[config.mk]
export PLATFORM = asap7
export DESIGN_NAME = bus_dev_endpoint
export DESIGN_NICKNAME = d
export VERILOG_FILES = /design/src/rtl/bus_pkg.sv /design/src/rtl/bus_dev_endpoint_sync_fifo.sv /design/src/rtl/bus_dev_endpoint.sv
export SDC_FILE = /design/constraint.sdc
export NUM_CORES = 1
export LEC_CHECK = 0
export ABC_AREA = 1
export BUFFER_PORTS_ARGS = -buffer_cell BUFx4_ASAP7_75t_R
export CAP_MARGIN = 20
export CORE_MARGIN = 2
export CORE_UTILIZATION = 30
export CORNER = TC
export DETAILED_ROUTE_END_ITERATION = 10
export GPL_TIMING_DRIVEN = 0
export SYNTH_ARGS = -nofsm -noshare
export SYNTH_HDL_FRONTEND = slang
export SYNTH_SLANG_ARGS = --single-unit
[constraint.sdc]
# times in ps, capacitances in fF
create_clock -name clk -period 310 [get_ports clk]
set_input_delay 15.5 -clock clk [delete_from_list [all_inputs] [get_ports clk]]
set_output_delay 15.5 -clock clk [all_outputs]
set_load 10 [all_outputs]
[src/rtl/bus_pkg.sv]
// Shared definitions for the bus device endpoint: ID width, packet helpers and
// the bit positions of the sticky error flags.
package bus_pkg;

    localparam int ID_W      = 8;
    localparam int PKT_MAX_W = 64;

    localparam int ERR_RX_DROPPED    = 0;
    localparam int ERR_POP_UNDERFLOW = 1;
    localparam int ERR_RX_OVERFLOW   = 2;

    // Destination ID lives in the top byte of a packet of width pckg_sz.
    function automatic logic [ID_W-1:0] dest_of(input logic [PKT_MAX_W-1:0] pkt,
                                                 input int pckg_sz);
        return ID_W'(pkt >> (pckg_sz - ID_W));
    endfunction

endpackage

[src/rtl/bus_dev_endpoint_sync_fifo.sv]
// Synchronous FIFO with first-word fall-through head, explicit occupancy count,
// full and empty. Writes while full and reads while empty are ignored.
module sync_fifo #(
    parameter int WIDTH = 16,
    parameter int DEPTH = 8
) (
    input  logic                     clk,
    input  logic                     reset,
    input  logic                     wr_en,
    input  logic [WIDTH-1:0]         wr_data,
    input  logic                     rd_en,
    output logic [WIDTH-1:0]         rd_data,
    output logic [$clog2(DEPTH):0]   count,
    output logic                     full,
    output logic                     empty
);

    localparam int AW = $clog2(DEPTH);
    localparam int CW = AW + 1;

    logic [WIDTH-1:0] mem [DEPTH];
    logic [AW-1:0]    wr_ptr;
    logic [AW-1:0]    rd_ptr;
    logic             do_wr;
    logic             do_rd;

    assign full    = (count == CW'(DEPTH));
    assign empty   = (count == '0);
    assign do_wr   = wr_en && !full;
    assign do_rd   = rd_en && !empty;
    assign rd_data = empty ? '0 : mem[rd_ptr];

    // Storage is not reset; the head is masked to zero whenever the FIFO is empty.
    always_ff @(posedge clk) begin
        if (do_wr) begin
            mem[wr_ptr] <= wr_data;
        end
    end

    always_ff @(posedge clk or posedge reset) begin
        if (reset) begin
            wr_ptr <= '0;
            rd_ptr <= '0;
            count  <= '0;
        end else begin
            if (do_wr) begin
                wr_ptr <= wr_ptr + AW'(1);
            end
            if (do_rd) begin
                rd_ptr <= rd_ptr + AW'(1);
            end
            case ({do_wr, do_rd})
                2'b10:   count <= count + CW'(1);
                2'b01:   count <= count - CW'(1);
                default: count <= count;
            endcase
        end
    end

endmodule

[src/rtl/bus_dev_endpoint.sv]
// Device-side bus endpoint: TX FIFO drained by the bus, RX FIFO filled by the bus,
// sticky error flags. Define DEV_ADDR_FILTER_EN to accept only packets for DEV_ID/BROADCAST.
module bus_dev_endpoint
    import bus_pkg::*;
#(
    parameter int              PCKG_SZ   = 16,
    parameter int              DEPTH     = 8,
    parameter logic [ID_W-1:0] DEV_ID    = 8'h00,
    parameter logic [ID_W-1:0] BROADCAST = 8'hFF
) (
    input  logic                     clk,
    input  logic                     reset,
    output logic                     pndng,
    output logic [PCKG_SZ-1:0]       D_pop,
    input  logic                     pop,
    input  logic                     push,
    input  logic [PCKG_SZ-1:0]       D_push,
    input  logic                     tx_valid,
    output logic                     tx_ready,
    input  logic [PCKG_SZ-1:0]       tx_data,
    output logic                     rx_valid,
    input  logic                     rx_ready,
    output logic [PCKG_SZ-1:0]       rx_data,
    output logic [$clog2(DEPTH):0]   tx_count,
    output logic [$clog2(DEPTH):0]   rx_count,
    output logic [2:0]               err_flags
);

    logic tx_full;
    logic tx_empty;
    logic rx_full;
    logic rx_empty;
    logic addr_ok;
    logic rx_accept;

    sync_fifo #(.WIDTH(PCKG_SZ), .DEPTH(DEPTH)) u_tx_fifo (
        .clk     (clk),
        .reset   (reset),
        .wr_en   (tx_valid),
        .wr_data (tx_data),
        .rd_en   (pop),
        .rd_data (D_pop),
        .count   (tx_count),
        .full    (tx_full),
        .empty   (tx_empty)
    );

    sync_fifo #(.WIDTH(PCKG_SZ), .DEPTH(DEPTH)) u_rx_fifo (
        .clk     (clk),
        .reset   (reset),
        .wr_en   (rx_accept),
        .wr_data (D_push),
        .rd_en   (rx_ready),
        .rd_data (rx_data),
        .count   (rx_count),
        .full    (rx_full),
        .empty   (rx_empty)
    );

    assign pndng    = !tx_empty;
    assign tx_ready = !tx_full;
    assign rx_valid = !rx_empty;

`ifdef DEV_ADDR_FILTER_EN
    logic [ID_W-1:0] dest;
    assign dest    = dest_of(PKT_MAX_W'(D_push), PCKG_SZ);
    assign addr_ok = (dest == DEV_ID) || (dest == BROADCAST);
`else
    assign addr_ok = 1'b1;
`endif

    assign rx_accept = push && addr_ok;

    // Overflow only counts packets that passed the filter; fullness is judged before the edge.
    always_ff @(posedge clk or posedge reset) begin
        if (reset) begin
            err_flags <= '0;
        end else begin
            if (rx_accept && rx_full) begin
                err_flags[ERR_RX_OVERFLOW] <= 1'b1;
            end
            if (pop && tx_empty) begin
                err_flags[ERR_POP_UNDERFLOW] <= 1'b1;
            end
            if (push && !addr_ok) begin
                err_flags[ERR_RX_DROPPED] <= 1'b1;
            end
        end
    end

endmodule
[asap7_excerpts/config.mk]
# Excerpt of asap7/config.mk
# The design's config.mk overrides what is set with ?=.
export DONT_USE_CELLS          = *x1p*_ASAP7* *xp*_ASAP7*
export DONT_USE_CELLS          += SDF* ICG*
export PLACE_DENSITY ?= 0.60
export MIN_ROUTING_LAYER       ?= M2
export MIN_CLK_ROUTING_LAYER   ?= M4
export MAX_ROUTING_LAYER       ?= M7
[asap7_excerpts/tech.lef]
# Excerpt of asap7/lef/asap7_tech_1x_201209.lef
LAYER M1
  TYPE ROUTING ;
  DIRECTION VERTICAL ;
  PITCH 0.036 ;
  WIDTH 0.018 ;
END M1
LAYER M2
  TYPE ROUTING ;
  DIRECTION HORIZONTAL ;
  WIDTH 0.018 ;
  PITCH 0.045 0.036 ;
END M2
LAYER M3
  TYPE ROUTING ;
  DIRECTION VERTICAL ;
  PITCH 0.036 ;
  WIDTH 0.018 ;
END M3
LAYER M4
  TYPE ROUTING ;
  DIRECTION HORIZONTAL ;
  PITCH 0.048 ;
  WIDTH 0.024 ;
END M4
LAYER M5
  TYPE ROUTING ;
  DIRECTION VERTICAL ;
  PITCH 0.048 ;
  WIDTH 0.024 ;
END M5
LAYER M6
  TYPE ROUTING ;
  DIRECTION HORIZONTAL ;
  PITCH 0.064 ;
  WIDTH 0.032 ;
END M6
LAYER M7
  TYPE ROUTING ;
  DIRECTION VERTICAL ;
  PITCH 0.064 ;
  WIDTH 0.032 ;
  TYPE ROUTING ;
  DIRECTION VERTICAL ;
END M7
# Excerpt of asap7/lef/asap7sc7p5t_28_R_1x_220121a.lef
SITE asap7sc7p5t
  CLASS CORE ;
  SIZE 0.054 BY 0.270 ;
END asap7sc7p5t
[asap7_excerpts/setRC.tcl]
# Excerpt of asap7/setRC.tcl
# Resistance in kohm and capacitance in fF, per um of wire. Final timing uses extracted values instead.
set_layer_rc -layer M2 -resistance 4.62311E-02 -capacitance 1.84542E-01
set_layer_rc -layer M3 -resistance 3.63251E-02 -capacitance 1.53955E-01
set_layer_rc -layer M4 -resistance 2.03083E-02 -capacitance 1.89434E-01
set_layer_rc -layer M5 -resistance 1.93005E-02 -capacitance 1.71593E-01
set_layer_rc -layer M6 -resistance 1.18619E-02 -capacitance 1.76146E-01
set_layer_rc -layer M7 -resistance 1.25311E-02 -capacitance 1.47030E-01
set_wire_rc -signal -resistance 3.23151E-02 -capacitance 1.73323E-01
set_wire_rc -clock -resistance 5.13971E-02 -capacitance 1.44549E-01
[asap7_excerpts/cells.lib]
/* Excerpt of the cell library that the flow read, with its values unchanged. Cells: for some kinds
   of gate, the type with the most instances after synthesis of the first run. It also covers part
   of the worst setup path after layout of the first run. Some of that path's arcs have their delay
   table, in full. Where several tables fit an arc's edges, the slowest sets its delay; tables that
   set no delay on this path are left out. Further tables are examples, with their first few index
   points only. Units and nominal conditions, the same in each file, are given once. Everything else
   is left out. */
/* asap7/lib/NLDM/asap7sc7p5t_AO_RVT_TT_nldm_211120.lib.gz */
library (asap7sc7p5t_AO_RVT_TT_nldm_211120) {
  delay_model : table_lookup;
  capacitive_load_unit (1,ff);
  leakage_power_unit : "1pW";
  time_unit : "1ps";
  voltage_unit : "1V";
  nom_temperature : 25;
  nom_voltage : 0.7;
  operating_conditions (PVT_0P7V_25C) {
    process : 1;
    temperature : 25;
    voltage : 0.7;
  }
  lu_table_template (delay_template_7x7_x1) {
    variable_1 : input_net_transition;
    variable_2 : total_output_net_capacitance;
  }
  power_lut_template (power_template_7x7_x1) {
    variable_1 : input_transition_time;
    variable_2 : total_output_net_capacitance;
  }
  cell (AO21x1_ASAP7_75t_R) {
    area : 0.08748;
    leakage_power () {
      value : 121.333;
    }
    pin (Y) {
      direction : output;
      function : "(A1 * A2) + (B)";
      timing () {
        related_pin : "B";
        timing_sense : positive_unate;
        timing_type : combinational;
        when : "(!A1 * A2)";
        cell_fall (delay_template_7x7_x1) {
          index_1 ("5, 10, 20, 40, 80, 160, 320");
          index_2 ("0.72, 1.44, 2.88, 5.76, 11.52, 23.04, 46.08");
          values ( \
            "20.81, 23.8612, 29.1279, 38.7999, 57.5879, 94.9455, 169.559", \
            "22.0584, 25.1099, 30.3734, 40.0511, 58.8442, 96.2096, 170.819", \
            "24.6174, 27.6486, 32.9208, 42.6057, 61.4042, 98.7667, 173.379", \
            "28.9417, 32.0751, 37.433, 47.1668, 65.987, 103.329, 177.942", \
            "35.149, 38.4277, 43.9538, 53.8348, 72.8262, 110.203, 184.794", \
            "44.1108, 47.6239, 53.3742, 63.4855, 82.4563, 120.003, 194.66", \
            "57.3373, 61.3034, 67.5283, 77.9373, 96.9572, 134.506, 209.271" \
          );
        }
      }
      internal_power () {
        related_pin : "B";
        when : "(!A1 * !A2)";
        rise_power (power_template_7x7_x1) {
          index_1 ("5, 10");
          index_2 ("0.72, 1.44");
          values ( \
            "0.101072, 0.105126", \
            "0.096912, 0.100737" \
          );
        }
      }
    }
    pin (A1) {
      direction : input;
      capacitance : 0.556025;
    }
    pin (A2) {
      direction : input;
      capacitance : 0.57002;
    }
    pin (B) {
      direction : input;
      capacitance : 0.570737;
    }
  }
}
/* asap7/lib/NLDM/asap7sc7p5t_INVBUF_RVT_TT_nldm_220122.lib.gz */
library (asap7sc7p5t_INVBUF_RVT_TT_nldm_211120) {
  lu_table_template (delay_template_7x7_x1) {
    variable_1 : input_net_transition;
    variable_2 : total_output_net_capacitance;
  }
  cell (BUFx6f_ASAP7_75t_R) {
    area : 0.1458;
    pin (Y) {
      direction : output;
      function : "A";
      timing () {
        related_pin : "A";
        timing_sense : positive_unate;
        timing_type : combinational;
        cell_rise (delay_template_7x7_x1) {
          index_1 ("5, 10, 20, 40, 80, 160, 320");
          index_2 ("2.88, 5.76, 11.52, 23.04, 46.08, 92.16, 184.32");
          values ( \
            "14.6889, 17.1104, 21.3629, 29.3102, 44.8283, 75.684, 137.297", \
            "16.4199, 18.8364, 23.095, 31.0416, 46.5694, 77.4367, 139.047", \
            "19.7255, 22.1322, 26.3731, 34.3126, 49.7557, 80.5637, 142.182", \
            "24.7103, 27.1907, 31.4782, 39.4574, 54.9336, 85.8037, 147.427", \
            "31.5073, 34.1041, 38.4662, 46.4557, 61.9693, 92.7839, 154.335", \
            "40.4254, 43.3018, 47.886, 55.9021, 71.342, 102.21, 164.215", \
            "51.7087, 55.0676, 60.1395, 68.4044, 83.7605, 114.497, 176.085" \
          );
        }
      }
    }
    pin (A) {
      direction : input;
      capacitance : 1.20287;
    }
  }
  cell (INVx1_ASAP7_75t_R) {
    area : 0.04374;
    leakage_power () {
      value : 51.1588;
    }
    pin (Y) {
      direction : output;
      function : "!A";
    }
    pin (A) {
      direction : input;
      capacitance : 0.619928;
    }
  }
}
/* asap7/lib/NLDM/asap7sc7p5t_SEQ_RVT_TT_nldm_220123.lib */
library (asap7sc7p5t_SEQ_RVT_TT_nldm_220123) {
  power_lut_template (passive_power_template_7x1) {
    variable_1 : input_transition_time;
  }
  cell (DFFHQNx1_ASAP7_75t_R) {
    area : 0.2916;
    leakage_power () {
      value : 229.737;
    }
    pin (QN) {
      direction : output;
      function : "IQN";
    }
    pin (CLK) {
      direction : input;
      capacitance : 0.474736;
      internal_power () {
        when : "(!D * !QN)";
        fall_power (passive_power_template_7x1) {
          index_1 ("5, 10");
          values ( \
            "0.573837, 0.570405" \
          );
        }
      }
    }
    pin (D) {
      direction : input;
      capacitance : 0.558822;
    }
    ff (IQN,IQNN) {
      clocked_on : "CLK";
      next_state : "!D";
    }
  }
}
/* asap7/lib/NLDM/asap7sc7p5t_SIMPLE_RVT_TT_nldm_211120.lib.gz */
library (asap7sc7p5t_SIMPLE_RVT_TT_nldm_211120) {
  lu_table_template (delay_template_7x7_x1) {
    variable_1 : input_net_transition;
    variable_2 : total_output_net_capacitance;
  }
  cell (NAND2x1_ASAP7_75t_R) {
    area : 0.08748;
    leakage_power () {
      value : 91.2355;
    }
    pin (Y) {
      direction : output;
      function : "(!A) + (!B)";
    }
    pin (A) {
      direction : input;
      capacitance : 0.990183;
    }
    pin (B) {
      direction : input;
      capacitance : 0.990331;
    }
  }
  cell (NOR2x1_ASAP7_75t_R) {
    area : 0.08748;
    pin (Y) {
      direction : output;
      function : "(!A * !B)";
      timing () {
        related_pin : "B";
        timing_sense : negative_unate;
        timing_type : combinational;
        cell_rise (delay_template_7x7_x1) {
          index_1 ("5, 10, 20, 40, 80, 160, 320");
          index_2 ("0.72, 1.44, 2.88, 5.76, 11.52, 23.04, 46.08");
          values ( \
            "8.21993, 11.1629, 16.8677, 28.0452, 50.4656, 95.2178, 184.709", \
            "9.71345, 12.7294, 18.3724, 29.6078, 52.0548, 96.8005, 186.4", \
            "12.2779, 15.8252, 21.623, 32.8967, 55.2697, 99.886, 189.438", \
            "15.6756, 20.4139, 27.8606, 39.4473, 61.8779, 106.531, 195.971", \
            "19.9003, 26.358, 36.3008, 51.8688, 75.5422, 120.47, 208.914", \
            "25.2662, 33.8815, 47.4124, 68.0857, 99.8104, 147.629, 237.408", \
            "31.9081, 43.0836, 61.2083, 89.1961, 132.093, 195.567, 292.277" \
          );
        }
      }
    }
    pin (A) {
      direction : input;
      capacitance : 1.00136;
    }
    pin (B) {
      direction : input;
      capacitance : 1.01718;
    }
  }
  cell (OR3x1_ASAP7_75t_R) {
    area : 0.08748;
    leakage_power () {
      value : 98.7865;
    }
    pin (Y) {
      direction : output;
      function : "(A) + (B) + (C)";
    }
    pin (A) {
      direction : input;
      capacitance : 0.591509;
    }
    pin (B) {
      direction : input;
      capacitance : 0.553062;
    }
    pin (C) {
      direction : input;
      capacitance : 0.553348;
    }
  }
}
== The excerpt's cells in the synthesized netlist of the first run ==
Instances and area
  AO21x1: count 355, area of all instances 31.055 µm²
  NAND2x1: count 342, area of all instances 29.918 µm²
  OR3x1: count 260, area of all instances 22.745 µm²
  DFFHQNx1: count 256, area of all instances 74.650 µm²
  INVx1: count 194, area of all instances 8.486 µm²
  NOR2x1: count 143, area of all instances 12.510 µm²
  BUFx6f: count 7, area of all instances 1.021 µm²
  other types (19): count 354, area of all instances 41.422 µm²
  total: count 1911, area of all instances 221.806 µm²

== Worst setup path after layout of the first run, arc by arc ==
Extracted parasitics: loads include the wires, and delays are computed at the effective capacitance, not at the whole load.
Start of the path
  path kind: register to output
  launch clock arrival: 87.3 ps
Arc by arc
  DFFASRHQNx1: timing arc CLK to QN, transitions rise to rise, input wire delay 0.0 ps, slew at the input 16.1 ps, output load 1.34 fF, cell delay 59.5 ps, arrival at the output 146.8 ps
  BUFx6f: timing arc A to Y, transitions rise to rise, input wire delay 0.1 ps, slew at the input 25.2 ps, output load 10.07 fF, cell delay 25.8 ps, arrival at the output 172.8 ps
  BUFx12f: timing arc A to Y, transitions rise to rise, input wire delay 1.4 ps, slew at the input 21.1 ps, output load 7.67 fF, cell delay 21.1 ps, arrival at the output 195.3 ps
  BUFx12f: timing arc A to Y, transitions rise to rise, input wire delay 0.9 ps, slew at the input 11.7 ps, output load 6.99 fF, cell delay 17.4 ps, arrival at the output 213.6 ps
  NOR2x2: timing arc A to Y, transitions rise to fall, input wire delay 1.9 ps, slew at the input 12.4 ps, output load 0.62 fF, cell delay 9.8 ps, arrival at the output 225.3 ps
  AO21x1: timing arc B to Y, transitions fall to fall, input wire delay 0.0 ps, slew at the input 12.0 ps, output load 1.51 fF, cell delay 25.8 ps, arrival at the output 251.0 ps
  AO21x1: timing arc A1 to Y, transitions fall to fall, input wire delay 0.4 ps, slew at the input 15.3 ps, output load 1.56 fF, cell delay 26.3 ps, arrival at the output 277.7 ps
  NOR2x1: timing arc B to Y, transitions fall to rise, input wire delay 0.3 ps, slew at the input 16.4 ps, output load 2.02 fF, cell delay 16.9 ps, arrival at the output 294.9 ps
  NOR2x1: timing arc B to Y, transitions rise to fall, input wire delay 0.4 ps, slew at the input 23.5 ps, output load 2.63 fF, cell delay 19.7 ps, arrival at the output 314.9 ps
  BUFx6f: timing arc A to Y, transitions fall to fall, input wire delay 0.8 ps, slew at the input 26.0 ps, output load 10.36 fF, cell delay 27.7 ps, arrival at the output 343.5 ps
End of the path
  arrival: 344.6 ps
  data required time: 294.5 ps
  path slack: -50.1 ps

==> run_summary.xml, run 1 <==
<?xml version="1.0" encoding="UTF-8"?>
<metrics>
  <group name="layout">
    <metric name="filler_cell_count" unit="">3442</metric>
    <metric name="post_route_cells_drive_above_1_share" unit="%">22.6</metric>
    <metric name="area_taken_by_flip_flops_and_latches" unit="um2">83.0</metric>
    <metric name="stdcell_area" unit="um2">265</metric>
    <metric name="antenna_cell_count" unit="">0</metric>
    <metric name="syn_to_layout_area_delta" unit="%">19.4</metric>
    <metric name="design.final.nets" unit="">2164</metric>
    <metric name="multiInputGateArea" unit="um2">120</metric>
    <metric name="final_cells" unit="">2387</metric>
  </group>
  <group name="route">
    <metric name="route.detailed.drc" unit="">0</metric>
    <metric name="detail_route.wirelength" unit="um">6170</metric>
    <metric name="dr_total_vias" unit="">17400</metric>
    <metric name="firstDrtPassIters" unit="">4</metric>
    <metric name="vias_per_cell" unit="">7.31</metric>
    <metric name="drt-initial-drc-count" unit="">407</metric>
    <metric name="ant_nets" unit="">0</metric>
    <metric name="post_drt_wl_per_cell" unit="um">2.58</metric>
  </group>
  <group name="yosys">
    <metric name="dominantRegCellSynth" unit="">DFFHQNx1_ASAP7_75t_R</metric>
    <metric name="ys_seq_elements" unit="">278</metric>
    <metric name="netlist_top_cells_count" unit="">AO21x1_ASAP7_75t_R, NAND2x1_ASAP7_75t_R, OR3x1_ASAP7_75t_R</metric>
    <metric name="async_reset_ff_share" unit="%">7.91</metric>
    <metric name="average_size_of_a_mapped_cell" unit="um2">0.116</metric>
    <metric name="synth-warning-count" unit="">1</metric>
    <metric name="synth.yosys.seq_area_share" unit="%">37.4</metric>
    <metric name="yosysTopAreaCellShare" unit="%">33.7</metric>
    <metric name="synthesis.area" unit="um2">222</metric>
    <metric name="synth_top_area_cell" unit="">DFFHQNx1_ASAP7_75t_R</metric>
    <metric name="yosysUniqueCellTypes" unit="">26</metric>
    <metric name="syn_inst" unit="">1911</metric>
    <metric name="most_instantiated_library_cell_after_synthesis" unit="">AO21x1_ASAP7_75t_R</metric>
    <metric name="post_synth_main_area_contributors" unit="">DFFHQNx1_ASAP7_75t_R, AO21x1_ASAP7_75t_R, NAND2x1_ASAP7_75t_R, OR3x1_ASAP7_75t_R, NOR2x1_ASAP7_75t_R</metric>
  </group>
  <group name="timing">
    <metric name="finalCriticalPeriod" unit="ps">360</metric>
    <metric name="timing.final.hold_violations" unit="">0</metric>
    <metric name="setup_total_negative_slack" unit="ps">-1301</metric>
    <metric name="fin_ws" unit="ps">-50.1</metric>
    <metric name="report.final.setup_viol" unit="">33</metric>
    <metric name="max_slew_margin" unit="%">25.9</metric>
    <metric name="fmaxAchievable" unit="GHz">2.78</metric>
    <metric name="timing.final.max_slew_violations" unit="">0</metric>
    <metric name="rsz0062_at_grt" unit="">true</metric>
    <metric name="worstMarginPinSlew" unit="ps">237</metric>
    <metric name="timing.clock.skew" unit="ps">8.31</metric>
    <metric name="period_share" unit="%">116</metric>
  </group>
  <group name="floorplan">
    <metric name="fp.dieArea" unit="um2">973</metric>
    <metric name="row_count" unit="">100</metric>
    <metric name="core-area" unit="um2">732</metric>
    <metric name="starting_density_of_the_core" unit="%">30.3</metric>
    <metric name="number_of_primary_i_o_pins" unit="">84</metric>
    <metric name="floorplan.die.height" unit="um">31.2</metric>
    <metric name="chipWidth" unit="um">31.2</metric>
  </group>
  <group name="place">
    <metric name="placed_cell_area" unit="um2">239</metric>
    <metric name="place_congestion" unit="">0.582</metric>
    <metric name="io_buffer_count" unit="">82</metric>
    <metric name="place.detailed.hpwl" unit="um">4350</metric>
    <metric name="dp_cells" unit="">2265</metric>
  </group>
  <group name="worst_setup_path">
    <metric name="path_cells" unit="">BUFx6f, BUFx12f, BUFx12f, NOR2x2, AO21x1, AO21x1, NOR2x1, NOR2x1, BUFx6f</metric>
    <metric name="crit_slowest_cell" unit="">DFFASRHQNx1_ASAP7_75t_R</metric>
    <metric name="crit-reg2reg-launch" unit="">u_rx_fifo.count[3]</metric>
    <metric name="crit_required" unit="ps">295</metric>
    <metric name="worst_setup_path_end_kind" unit="">output port</metric>
    <metric name="timing.critical_path.fanout_max" unit="">5</metric>
    <metric name="cpLargestDelayFamily" unit="">buffers and inverters</metric>
    <metric name="data_arrival_time_of_the_worst_path" unit="ps">345</metric>
    <metric name="cp_slowest_stage_delay" unit="ps">59</metric>
    <metric name="path_class" unit="">register to output port</metric>
    <metric name="regToRegSetupSlack" unit="ps">2</metric>
    <metric name="timing.rr.end" unit="">u_rx_fifo.mem[6][6]</metric>
    <metric name="critPathLaunchType" unit="">register</metric>
    <metric name="worstPathBufferInverterCount" unit="">4</metric>
    <metric name="timing.reg2reg.worst_path_depth" unit="">10</metric>
  </group>
  <group name="power">
    <metric name="static_leakage" unit="uW">0.217</metric>
    <metric name="power_density" unit="nW/um2">33300</metric>
    <metric name="vdd_ir_drop_max" unit="mV">21.0</metric>
  </group>
  <group name="clocking">
    <metric name="clock_buffer_depth" unit="">3</metric>
    <metric name="worstSkewPairLatency" unit="ps">89</metric>
    <metric name="ctsRootBufferMaster" unit="">BUFx8_ASAP7_75t_R</metric>
    <metric name="htreeDepth" unit="">1</metric>
    <metric name="tritoncts_sinks" unit="">278</metric>
    <metric name="tritoncts" unit="">built</metric>
    <metric name="cts.reportedPaths.clkPinSlew" unit="ps">21</metric>
    <metric name="numCtsBuffers" unit="">18</metric>
  </group>
  <group name="global_routing">
    <metric name="grt_overflow_total" unit="">0</metric>
    <metric name="grt.total_usage" unit="%">7.27</metric>
    <metric name="first_global_vias" unit="">15300</metric>
    <metric name="grt_first_pass_wirelength" unit="um">8970</metric>
    <metric name="grt_start_max_net_pins" unit="">23</metric>
  </group>
  <group name="run_status">
    <metric name="failed_checks" unit="">setup timing</metric>
    <metric name="outcome" unit="">finished with violations</metric>
  </group>
  <group name="run">
    <metric name="cap_violations" unit="">0</metric>
  </group>
  <group name="min_path">
    <metric name="hold_class" unit="">primary input to register</metric>
    <metric name="whs_path_depth" unit="">4</metric>
    <metric name="worst_hold_startpoint" unit="">D_push[0]</metric>
    <metric name="hold_path_end" unit="">u_rx_fifo.mem[5][0]</metric>
  </group>
</metrics>
-- metal layers --
metal  vias up  track usage, %  wire length, um
M1        6624               -                -
M2        9722            17.9             2470
M3         999            14.7             2990
M4         102            1.60              582
M5           0            1.01              122
M6           0               0                0
M7           -               0                0
-- how the worst max path moves through the flow --
stage,start,end,slack (ps),depth (start not counted)
floorplan,u_tx_fifo.count[3],u_tx_fifo.count[1],-21,8
global placement,u_tx_fifo.count[1],u_tx_fifo.count[2],-27,9
detailed placement,u_tx_fifo.count[1],u_tx_fifo.count[2],-32,9
CTS,u_rx_fifo.rd_ptr[0],rx_data[6],-53,8
global route,u_rx_fifo.rd_ptr[0],rx_data[8],-60,8
finish,u_tx_fifo.rd_ptr[0],D_pop[12],-50,9
-- repair_timing --
action | 4_1_cts | 5_1_grt
resized for setup | 213 | 61
cloned | 7 | 3
endpoints found under the setup margin | 203 | 151
pin swaps | 40 | 40
endpoints found under the hold margin | 63 | 0
hold buffers | 18 | 0
setup buffers | 42 | 23
-- state kept, by name, indices dropped and copies added, names as in the netlist --
| register | count |
|---|---|
| u_rx_fifo.mem | 128 |
| u_tx_fifo.mem | 128 |
| u_rx_fifo.count | 4 |
| u_tx_fifo.count | 4 |
| u_rx_fifo.rd_ptr | 3 |
| u_rx_fifo.wr_ptr | 3 |
| u_tx_fifo.rd_ptr | 3 |
| u_tx_fifo.wr_ptr | 3 |
| err_flags | 2 |
-- logic make-up (layout without fill, tap and decap cells) --
family / Yosys count / count (layout) / synth area share, %
simple gates: 759 / 759 / 30.1
compound gates: 506 / 506 / 21.9
buf+inv: 350 / 554 / 9.28
flops: 278 / 278 / 37.4
xor+xnor: 14 / 14 / 1.01
fa+ha+maj: 2 / 2 / 0.184
other cells: 2 / 23 / 0.0394
-- where the power goes --
| part | switching [uW] | total (uW) | internal [uW] |
|---|---|---|---|
| Sequential | 360 | 2440 | 2080 |
| Clock | 408 | 955 | 546 |
| Combinational | 3020 | 5410 | 2390 |
| Total | 3790 | 8810 | 5020 |
-- stage by stage --
stage | hold slack (ps) | utilization (%) | setup WS (ps) | power (uW)
floorplan | 22.7 | - | -20.7 | 6320
global placement | 49.6 | 32.6 | -27.1 | 7160
detailed placement | 49.6 | 32.6 | -31.9 | 7190
CTS | 0.0522 | 35.5 | -52.8 | 8660
global route | 1.60 | 36.2 | -59.8 | 9070
finish | 2.62 | 36.2 | -50.1 | 8810
-- area by class of cell --
type	count	area share, %
Clock buffer	29	3.01
Sequential cell	278	31.3
Tap cell	251	2.76
Clock inverter	3	0.0991
Multi-Input combinational cell	1281	45.3
Timing Repair Buffer	173	7.64
Buffer	151	6.13
Inverter	198	3.35
Tie cell	23	0.380
-- cells in the final DEF, fill, tap and decap left out, drive strengths merged, types with 2 or more instances in the layout --
cell type,Yosys,final
AND2,5,5
DFFHQN,256,256
XOR2,14,14
OA211,64,64
NOR2,144,144
OR3,260,260
OAI21,75,75
INV,198,201
TIEHI,1,22
BUF,152,353
DFFASRHQN,22,22
AND3,2,2
NAND2,346,346
FA,2,2
NOR3,2,2
AO21,355,355
AOI21,11,11
-- worst min-delay path, cell delays in order --
cell	delay, ps
BUFx4_ASAP7_75t_R	22
INVx1_ASAP7_75t_R	35
OR3x1_ASAP7_75t_R	27
NAND2x1_ASAP7_75t_R	7
Note: power is estimated with default switching activity, not from simulation.
==> run 2, diff against run 1 <==
--- a/config.mk
+++ b/config.mk
@@ -9,10 +9,11 @@
 export BUFFER_PORTS_ARGS = -buffer_cell BUFx4_ASAP7_75t_R
 export CAP_MARGIN = 20
 export CORE_MARGIN = 2
-export CORE_UTILIZATION = 30
+export CORE_UTILIZATION = 55
 export CORNER = TC
 export DETAILED_ROUTE_END_ITERATION = 10
 export GPL_TIMING_DRIVEN = 0
+export PLACE_DENSITY = 0.75
 export SYNTH_ARGS = -nofsm -noshare
 export SYNTH_HDL_FRONTEND = slang
 export SYNTH_SLANG_ARGS = --single-unit
==> constraint.sdc (replaced) <==
# times in ps, capacitances in fF
create_clock -name clk -period 383 [get_ports clk]
set_input_delay 19.15 -clock clk [delete_from_list [all_inputs] [get_ports clk]]
set_output_delay 19.15 -clock clk [all_outputs]
set_load 10 [all_outputs]
==> run 2 against run 1 <==
- the run now ends clean
- flip-flop and latch count unchanged
- design area down 4.9%
- combinational power down 26%
- routed wire length down 9.6%
- global-route usage up 3.9 points
- non-clock buffer count down 28
- worst setup slack better by 58 ps
- clock power down 21%
- total power down 24%
- final cell count down 4.2%
- utilization up 28 points
- hold slack better by 0.57 ps
- largest cell class unchanged
- largest power group unchanged
==> run_summary.xml, run 2 (synthesis results as in run 1) <==
<?xml version="1.0" encoding="UTF-8"?>
<metrics>
  <group name="timing">
    <metric name="fmaxAchievable" unit="GHz">2.66</metric>
    <metric name="period_share" unit="%">98.0</metric>
    <metric name="timing.final.hold_violations" unit="">0</metric>
    <metric name="setup_total_negative_slack" unit="ps">0</metric>
    <metric name="fin_ws" unit="ps">7.75</metric>
    <metric name="report.final.setup_viol" unit="">0</metric>
    <metric name="worstMarginPinSlew" unit="ps">232</metric>
    <metric name="max_slew_margin" unit="%">27.5</metric>
    <metric name="timing.final.max_slew_violations" unit="">0</metric>
    <metric name="timing.clock.skew" unit="ps">6.05</metric>
    <metric name="rsz0062_at_grt" unit="">true</metric>
    <metric name="finalCriticalPeriod" unit="ps">375</metric>
  </group>
  <group name="clocking">
    <metric name="tritoncts" unit="">built</metric>
    <metric name="numCtsBuffers" unit="">37</metric>
    <metric name="clock_buffer_depth" unit="">3</metric>
    <metric name="tritoncts_sinks" unit="">278</metric>
    <metric name="cts.reportedPaths.clkPinSlew" unit="ps">15</metric>
    <metric name="worstSkewPairLatency" unit="ps">98</metric>
    <metric name="htreeDepth" unit="">2</metric>
    <metric name="ctsRootBufferMaster" unit="">BUFx4_ASAP7_75t_R</metric>
  </group>
  <group name="global_routing">
    <metric name="grt_overflow_total" unit="">0</metric>
    <metric name="grt.total_usage" unit="%">11.2</metric>
    <metric name="first_global_vias" unit="">15200</metric>
    <metric name="grt_start_max_net_pins" unit="">23</metric>
    <metric name="grt_first_pass_wirelength" unit="um">8390</metric>
  </group>
  <group name="worst_setup_path">
    <metric name="critPathLaunchType" unit="">register</metric>
    <metric name="path_class" unit="">register to output port</metric>
    <metric name="crit_required" unit="ps">364</metric>
    <metric name="worst_setup_path_end_kind" unit="">output port</metric>
    <metric name="timing.critical_path.fanout_max" unit="">10</metric>
    <metric name="data_arrival_time_of_the_worst_path" unit="ps">356</metric>
  </group>
  <group name="route">
    <metric name="firstDrtPassIters" unit="">4</metric>
    <metric name="drt-initial-drc-count" unit="">346</metric>
    <metric name="vias_per_cell" unit="">7.62</metric>
    <metric name="route.m4.wl" unit="um">835</metric>
    <metric name="post_drt_wl_per_cell" unit="um">2.44</metric>
    <metric name="route.detailed.drc" unit="">0</metric>
    <metric name="dr_total_vias" unit="">17400</metric>
    <metric name="wl_m3" unit="um">2450</metric>
    <metric name="wire_length_on_m2" unit="um">2150</metric>
    <metric name="detail_route.wirelength" unit="um">5570</metric>
    <metric name="ant_nets" unit="">0</metric>
  </group>
  <group name="floorplan">
    <metric name="floorplan.die.height" unit="um">24.1</metric>
    <metric name="fp.dieArea" unit="um2">580</metric>
    <metric name="starting_density_of_the_core" unit="%">56.3</metric>
    <metric name="core-area" unit="um2">394</metric>
    <metric name="chipWidth" unit="um">24.1</metric>
    <metric name="row_count" unit="">73</metric>
    <metric name="number_of_primary_i_o_pins" unit="">84</metric>
  </group>
  <group name="layout">
    <metric name="filler_cell_count" unit="">2133</metric>
    <metric name="post_route_cells_drive_above_1_share" unit="%">21.5</metric>
    <metric name="stdcell_area" unit="um2">252</metric>
    <metric name="design.final.nets" unit="">2155</metric>
    <metric name="area_taken_by_flip_flops_and_latches" unit="um2">83.0</metric>
    <metric name="syn_to_layout_area_delta" unit="%">13.5</metric>
    <metric name="most-common-layout-cells" unit="">AO21x1_ASAP7_75t_R, NAND2x1_ASAP7_75t_R, OR3x1_ASAP7_75t_R, DFFHQNx1_ASAP7_75t_R, INVx1_ASAP7_75t_R</metric>
    <metric name="final_core_utilization" unit="%">64.0</metric>
    <metric name="antenna_cell_count" unit="">0</metric>
    <metric name="multiInputGateArea" unit="um2">118</metric>
    <metric name="largestRegisters" unit="">u_rx_fifo.mem x128, u_tx_fifo.mem x128</metric>
    <metric name="most_common_cell_after_layout_fill_and_taps_aside" unit="">AO21x1_ASAP7_75t_R</metric>
  </group>
  <group name="min_path">
    <metric name="hold_class" unit="">primary input to async pin</metric>
  </group>
  <group name="power">
    <metric name="post-layout-total-power" unit="uW">6720</metric>
    <metric name="power.switching_fraction" unit="%">43.9</metric>
    <metric name="vdd_ir_drop_max" unit="mV">9.75</metric>
    <metric name="net_switching_power_of_the_design" unit="uW">2950</metric>
    <metric name="seqPwrFrac" unit="%">29.3</metric>
    <metric name="power_density" unit="nW/um2">26700</metric>
    <metric name="power.share.clock" unit="%">11.2</metric>
    <metric name="internal_power" unit="uW">3770</metric>
    <metric name="static_leakage" unit="uW">0.197</metric>
    <metric name="pwr-share-comb" unit="%">59.5</metric>
  </group>
  <group name="place">
    <metric name="io_buffer_count" unit="">82</metric>
    <metric name="placed_cell_area" unit="um2">235</metric>
    <metric name="place.detailed.hpwl" unit="um">4050</metric>
    <metric name="place_congestion" unit="">0.617</metric>
    <metric name="place_ws" unit="ps">33.5</metric>
  </group>
  <group name="run_status">
    <metric name="outcome" unit="">completed</metric>
  </group>
  <group name="run">
    <metric name="cap_violations" unit="">0</metric>
  </group>
</metrics>
run 2: changes by cell type in the layout (fill, tap and decap cells not counted), moves of 3 or more:
| cell | change |
|---|---|
| NAND2x1_ASAP7_75t_R | +9 |
| NAND2x2_ASAP7_75t_R | -9 |
| BUFx16f_ASAP7_75t_R | -16 |
| BUFx8_ASAP7_75t_R | +29 |
| BUFx12f_ASAP7_75t_R | -27 |
| BUFx4f_ASAP7_75t_R | +20 |
| BUFx6f_ASAP7_75t_R | -31 |
| BUFx3_ASAP7_75t_R | -27 |
| BUFx2_ASAP7_75t_R | +49 |
| NOR2x2_ASAP7_75t_R | -15 |
| BUFx24_ASAP7_75t_R | -3 |
| NOR2x1_ASAP7_75t_R | +15 |
| BUFx4_ASAP7_75t_R | +11 |
run 2: worst paths after layout:
path | startpoint | depth (start not counted) | endpoint | slack (ps)
setup / recovery | u_tx_fifo.rd_ptr[0] | 8 | D_pop[2] | 8
hold / removal | reset | 3 | u_rx_fifo.count[1] | 3
setup reg to reg | u_tx_fifo.count[3] | 11 | u_tx_fifo.count[2] | 39
hold reg to reg | err_flags[1] | 1 | err_flags[1] | 56
max in group asynchronous | reset | 3 | u_rx_fifo.rd_ptr[1] | 337
min in group clk | D_push[6] | 4 | u_rx_fifo.mem[4][6] | 6
run 2: worst max-delay path: stages, from the launching register on:
cell and delay (ps):
DFFASRHQNx1_ASAP7_75t_R 60, BUFx6f_ASAP7_75t_R 25, BUFx3_ASAP7_75t_R 25, BUFx4f_ASAP7_75t_R 26
AO21x1_ASAP7_75t_R 28, AO21x1_ASAP7_75t_R 25, NOR2x1_ASAP7_75t_R 20, NOR2x1_ASAP7_75t_R 16
BUFx4f_ASAP7_75t_R 28
run 2: metrics by stage:
stage	hold slack [ps]	cells
after floorplan	26.4	1932
after global placement	53.3	2160
after detailed placement	53.6	2160
after CTS	0.121	2278
after global routing	0.145	2287
final	3.19	2287
run 2: layout make-up:
| cell class | instances | area share, % |
|---|---|---|
| Sequential cell | 278 | 33.0 |
| Inverter | 198 | 3.50 |
| Clock buffer | 63 | 3.56 |
| Buffer | 152 | 5.19 |
| Timing Repair Buffer | 144 | 5.67 |
| Tap cell | 146 | 1.69 |
| Multi-Input combinational cell | 1281 | 47.0 |
| Clock inverter | 2 | 0.0579 |
| Tie cell | 23 | 0.399 |
run 2: repair_timing:
item	in CTS	in global routing
hold buffers	41	3
setup buffers	11	5
setup endpoints to repair	34	32
pin swaps	2	2
cloned	1	1
gates resized for setup	44	64
hold endpoints to repair	237	7
run 2: power groups by stage:
stage / Sequential [uW] / Clock, uW / Combinational (uW)
5_1_grt: 2000 / 785 / 4150
6_report: 1970 / 752 / 4000
3_5_place_dp: 2000 / 0 / 3790
2_1_floorplan: 1960 / 0 / 3150
3_3_place_gp: 1990 / 0 / 3770
4_1_cts: 1970 / 754 / 3890
run 2: routing by layer:
layer,up-vias,global-route usage (%)
M1,6620,-
M2,9372,28.6
M3,1305,20.4
M4,119,3.52
M5,2,2.27
M6,0,0
M7,-,0
==> run 3, diff against run 2 <==
--- a/config.mk
+++ b/config.mk
@@ -8,12 +8,13 @@
 export ABC_AREA = 1
 export BUFFER_PORTS_ARGS = -buffer_cell BUFx4_ASAP7_75t_R
 export CAP_MARGIN = 20
-export CORE_MARGIN = 2
 export CORE_UTILIZATION = 55
 export CORNER = TC
 export DETAILED_ROUTE_END_ITERATION = 10
 export GPL_TIMING_DRIVEN = 0
-export PLACE_DENSITY = 0.75
+export PLACE_DENSITY = 0.82
 export SYNTH_ARGS = -nofsm -noshare
 export SYNTH_HDL_FRONTEND = slang
+export SYNTH_HIERARCHICAL = 1
+export SYNTH_MINIMUM_KEEP_SIZE = 0
 export SYNTH_SLANG_ARGS = --single-unit
==> run 3 against run 2 <==
- count of clock-buffer cells in the layout shrank 5
- critical path type unchanged
- sequential power is essentially flat
- design area fell by 0.95%
- flip-flop and latch count is the same
- global-route usage rose by 3.5 points
==> run_summary.xml, run 3 <==
<?xml version="1.0" encoding="UTF-8"?>
<metrics>
  <group name="layout">
    <metric name="most_common_cell_after_layout_fill_and_taps_aside" unit="">AO21x1_ASAP7_75t_R</metric>
    <metric name="antenna_cell_count" unit="">0</metric>
    <metric name="post_route_cells_drive_above_1_share" unit="%">26.1</metric>
    <metric name="largestRegisters" unit="">u_rx_fifo/mem x128, u_tx_fifo/mem x128</metric>
    <metric name="syn_to_layout_area_delta" unit="%">13.4</metric>
    <metric name="design.final.nets" unit="">2041</metric>
    <metric name="stdcell_area" unit="um2">249</metric>
    <metric name="most-common-layout-cells" unit="">AO21x1_ASAP7_75t_R, NAND2x1_ASAP7_75t_R, OR4x1_ASAP7_75t_R, DFFHQNx1_ASAP7_75t_R, BUFx2_ASAP7_75t_R</metric>
    <metric name="final_cells" unit="">2169</metric>
    <metric name="final_core_utilization" unit="%">63.5</metric>
  </group>
  <group name="yosys">
    <metric name="synth_top_area_cell" unit="">DFFHQNx1_ASAP7_75t_R</metric>
    <metric name="syn_inst" unit="">1794</metric>
    <metric name="yosys.area_share.adder" unit="%">0.186</metric>
    <metric name="yosysUniqueCellTypes" unit="">27</metric>
    <metric name="dominantRegCellSynth" unit="">DFFHQNx1_ASAP7_75t_R</metric>
    <metric name="average_size_of_a_mapped_cell" unit="um2">0.123</metric>
    <metric name="synth_compound_area_share" unit="%">26.2</metric>
    <metric name="yosysTopAreaCellShare" unit="%">33.9</metric>
    <metric name="post_synth_xor_area_fraction" unit="%">0.948</metric>
    <metric name="synth_comb_area_leader" unit="">simple AND/OR/NAND/NOR gates</metric>
    <metric name="ys_seq_elements" unit="">278</metric>
    <metric name="async_reset_ff_share" unit="%">7.91</metric>
    <metric name="netlist_top_cells_count" unit="">AO21x1_ASAP7_75t_R, NAND2x1_ASAP7_75t_R, OR4x1_ASAP7_75t_R</metric>
    <metric name="most_instantiated_library_cell_after_synthesis" unit="">AO21x1_ASAP7_75t_R</metric>
    <metric name="yosys.area_share.simple" unit="%">27.0</metric>
    <metric name="synthesis.area" unit="um2">220</metric>
    <metric name="post_synth_main_area_contributors" unit="">DFFHQNx1_ASAP7_75t_R, AO21x1_ASAP7_75t_R, OR4x1_ASAP7_75t_R, NAND2x1_ASAP7_75t_R, BUFx2_ASAP7_75t_R</metric>
    <metric name="synth.yosys.seq_area_share" unit="%">37.7</metric>
    <metric name="synth-warning-count" unit="">34</metric>
  </group>
  <group name="timing">
    <metric name="worstMarginPinSlew" unit="ps">112</metric>
    <metric name="timing.final.hold_violations" unit="">0</metric>
    <metric name="timing.clock.skew" unit="ps">8.73</metric>
    <metric name="setup_total_negative_slack" unit="ps">0</metric>
    <metric name="timing.final.max_slew_violations" unit="">0</metric>
    <metric name="report.final.setup_viol" unit="">0</metric>
    <metric name="max_slew_margin" unit="%">65.0</metric>
    <metric name="finalCriticalPeriod" unit="ps">378</metric>
    <metric name="period_share" unit="%">98.8</metric>
    <metric name="fmaxAchievable" unit="GHz">2.64</metric>
    <metric name="rsz0062_at_grt" unit="">true</metric>
  </group>
  <group name="floorplan">
    <metric name="fp.dieArea" unit="um2">484</metric>
    <metric name="row_count" unit="">73</metric>
    <metric name="chipWidth" unit="um">22.0</metric>
    <metric name="core-area" unit="um2">393</metric>
    <metric name="floorplan.die.height" unit="um">22.0</metric>
    <metric name="number_of_primary_i_o_pins" unit="">84</metric>
    <metric name="starting_density_of_the_core" unit="%">56.0</metric>
  </group>
  <group name="worst_setup_path">
    <metric name="worst_setup_path_end_kind" unit="">output port</metric>
    <metric name="cpLargestDelayFamily" unit="">buffers and inverters</metric>
    <metric name="data_arrival_time_of_the_worst_path" unit="ps">359</metric>
    <metric name="critPathLaunchType" unit="">register</metric>
    <metric name="crit_required" unit="ps">364</metric>
    <metric name="crit-reg2reg-launch" unit="">u_tx_fifo/count[0]</metric>
    <metric name="worstPathBufferInverterCount" unit="">3</metric>
    <metric name="timing.critical_path.fanout_max" unit="">10</metric>
    <metric name="path_class" unit="">register to output port</metric>
    <metric name="path_cells" unit="">BUFx3, BUFx2, AO21x1, OA21x2, AOI21x1, BUFx4</metric>
    <metric name="crit_slowest_cell" unit="">DFFASRHQNx1_ASAP7_75t_R</metric>
    <metric name="cp_slowest_stage_delay" unit="ps">76</metric>
    <metric name="cp-startpoint" unit="">u_rx_fifo/rd_ptr[0]</metric>
  </group>
  <group name="route">
    <metric name="dr_total_vias" unit="">18200</metric>
    <metric name="firstDrtPassIters" unit="">4</metric>
    <metric name="drt-initial-drc-count" unit="">450</metric>
    <metric name="vias_per_cell" unit="">8.37</metric>
    <metric name="ant_nets" unit="">0</metric>
    <metric name="post_drt_wl_per_cell" unit="um">2.79</metric>
    <metric name="route.detailed.drc" unit="">0</metric>
    <metric name="detail_route.wirelength" unit="um">6060</metric>
  </group>
  <group name="clocking">
    <metric name="ctsRootBufferMaster" unit="">BUFx4_ASAP7_75t_R</metric>
    <metric name="numCtsBuffers" unit="">35</metric>
    <metric name="tritoncts" unit="">built</metric>
    <metric name="tritoncts_sinks" unit="">278</metric>
    <metric name="htreeDepth" unit="">2</metric>
    <metric name="worstSkewPairLatency" unit="ps">100</metric>
    <metric name="cts.reportedPaths.clkPinSlew" unit="ps">16</metric>
    <metric name="clock_buffer_depth" unit="">3</metric>
  </group>
  <group name="global_routing">
    <metric name="grt_first_pass_wirelength" unit="um">8880</metric>
    <metric name="grt.total_usage" unit="%">14.7</metric>
    <metric name="grt_start_max_net_pins" unit="">13</metric>
    <metric name="first_global_vias" unit="">15800</metric>
    <metric name="grt_overflow_total" unit="">0</metric>
  </group>
  <group name="place">
    <metric name="io_buffer_count" unit="">82</metric>
    <metric name="place.detailed.hpwl" unit="um">4230</metric>
    <metric name="placed_cell_area" unit="um2">233</metric>
    <metric name="dp_cells" unit="">2041</metric>
    <metric name="place_congestion" unit="">0.634</metric>
  </group>
  <group name="power">
    <metric name="power_density" unit="nW/um2">27200</metric>
    <metric name="vdd_ir_drop_max" unit="mV">10.8</metric>
    <metric name="post-layout-total-power" unit="uW">6780</metric>
    <metric name="static_leakage" unit="uW">0.194</metric>
  </group>
  <group name="run_status">
    <metric name="outcome" unit="">completed</metric>
  </group>
  <group name="run">
    <metric name="cap_violations" unit="">0</metric>
  </group>
  <group name="min_path">
    <metric name="worst_hold_startpoint" unit="">tx_data[15]</metric>
    <metric name="hold_class" unit="">primary input to register</metric>
  </group>
</metrics>
## run 3: cell count changes after synthesis, sizes merged, moves of 3 or more
cell / change
AO21: +62
NAND3: +4
AND2: +62
NOR2: -128
INV: -116
OAI21: +3
OR3: -258
BUF: +31
OA211: -64
OA21: +34
OR4: +258
AOI21: +61
NAND2: -68
## run 3: area by class of cell
cell class	instances	area [um2]
Multi-Input combinational cell	1247	120
Sequential cell	278	83.0
Clock buffer	58	8.70
Clock inverter	1	0.0729
Tie cell	23	1.01
Fill cell	1949	143
Timing Repair Buffer	151	14.2
Inverter	82	3.85
Tap cell	146	4.26
Buffer	183	14.7
## run 3: path summary, 6_finish.rpt
kind                                        endpoint  slack (ps)  depth (start not counted)
worst max-delay path                      rx_data[6]           5                          6
worst min-delay path            u_tx_fifo/mem[7][15]           4                          5
worst max register to register    u_tx_fifo/count[2]          14                         11
worst min register to register  u_tx_fifo/mem[7][14]          64                          2
max in group asynchronous        u_rx_fifo/rd_ptr[0]         330                          6
min in group asynchronous               err_flags[1]          12                          7
## run 3: what timing repair did
item | CTS | global route
cloned | 0 | 1
hold buffers | 40 | 3
hold endpoints to repair | 149 | 9
endpoints found under the setup margin | 33 | 34
setup buffers | 12 | 13
pin swaps | 1 | 6
resized for setup | 33 | 44
## run 3: worst min-delay path, stage by stage
cell and delay (ps):
BUFx2_ASAP7_75t_R 15, BUFx4_ASAP7_75t_R 24, INVx1_ASAP7_75t_R 25, OR4x1_ASAP7_75t_R 25, NAND2x1_ASAP7_75t_R 7
## run 3: cells by family after synthesis
kind of cell	Yosys count
AND/OR/NAND/NOR	630
AO/OA/AOI/OAI	602
flip-flops	278
buffers and inverters	265
XOR/XNOR	13
other	4
adder cells (fa/ha/maj)	2
## run 3: report_power, final
part           internal [uW]  total (uW)  switching [uW]
combinational           1670        4070            2400
sequential              1690        1970             279
clock                    423         742             318
total                   3780        6780            3000
## run 3: metrics by stage
step | setup slack [ps] | hold slack, ps
after floorplan | 7.92 | 3.11
after global placement | -6.66 | 30.0
after detailed placement | -15.5 | 30.3
after CTS | 0.588 | 0.107
after global routing | -4.96 | -0.289
final | 4.61 | 4.36
## run 3: routing by layer
metal	wire length, um	vias to the layer above	GRT usage, %
M6	6	0	0
M3	2810	1731	27.6
M4	1060	159	6.14
M1	-	6647	-
M5	152	4	2.91
M2	2030	9612	35.4
M7	0	-	0
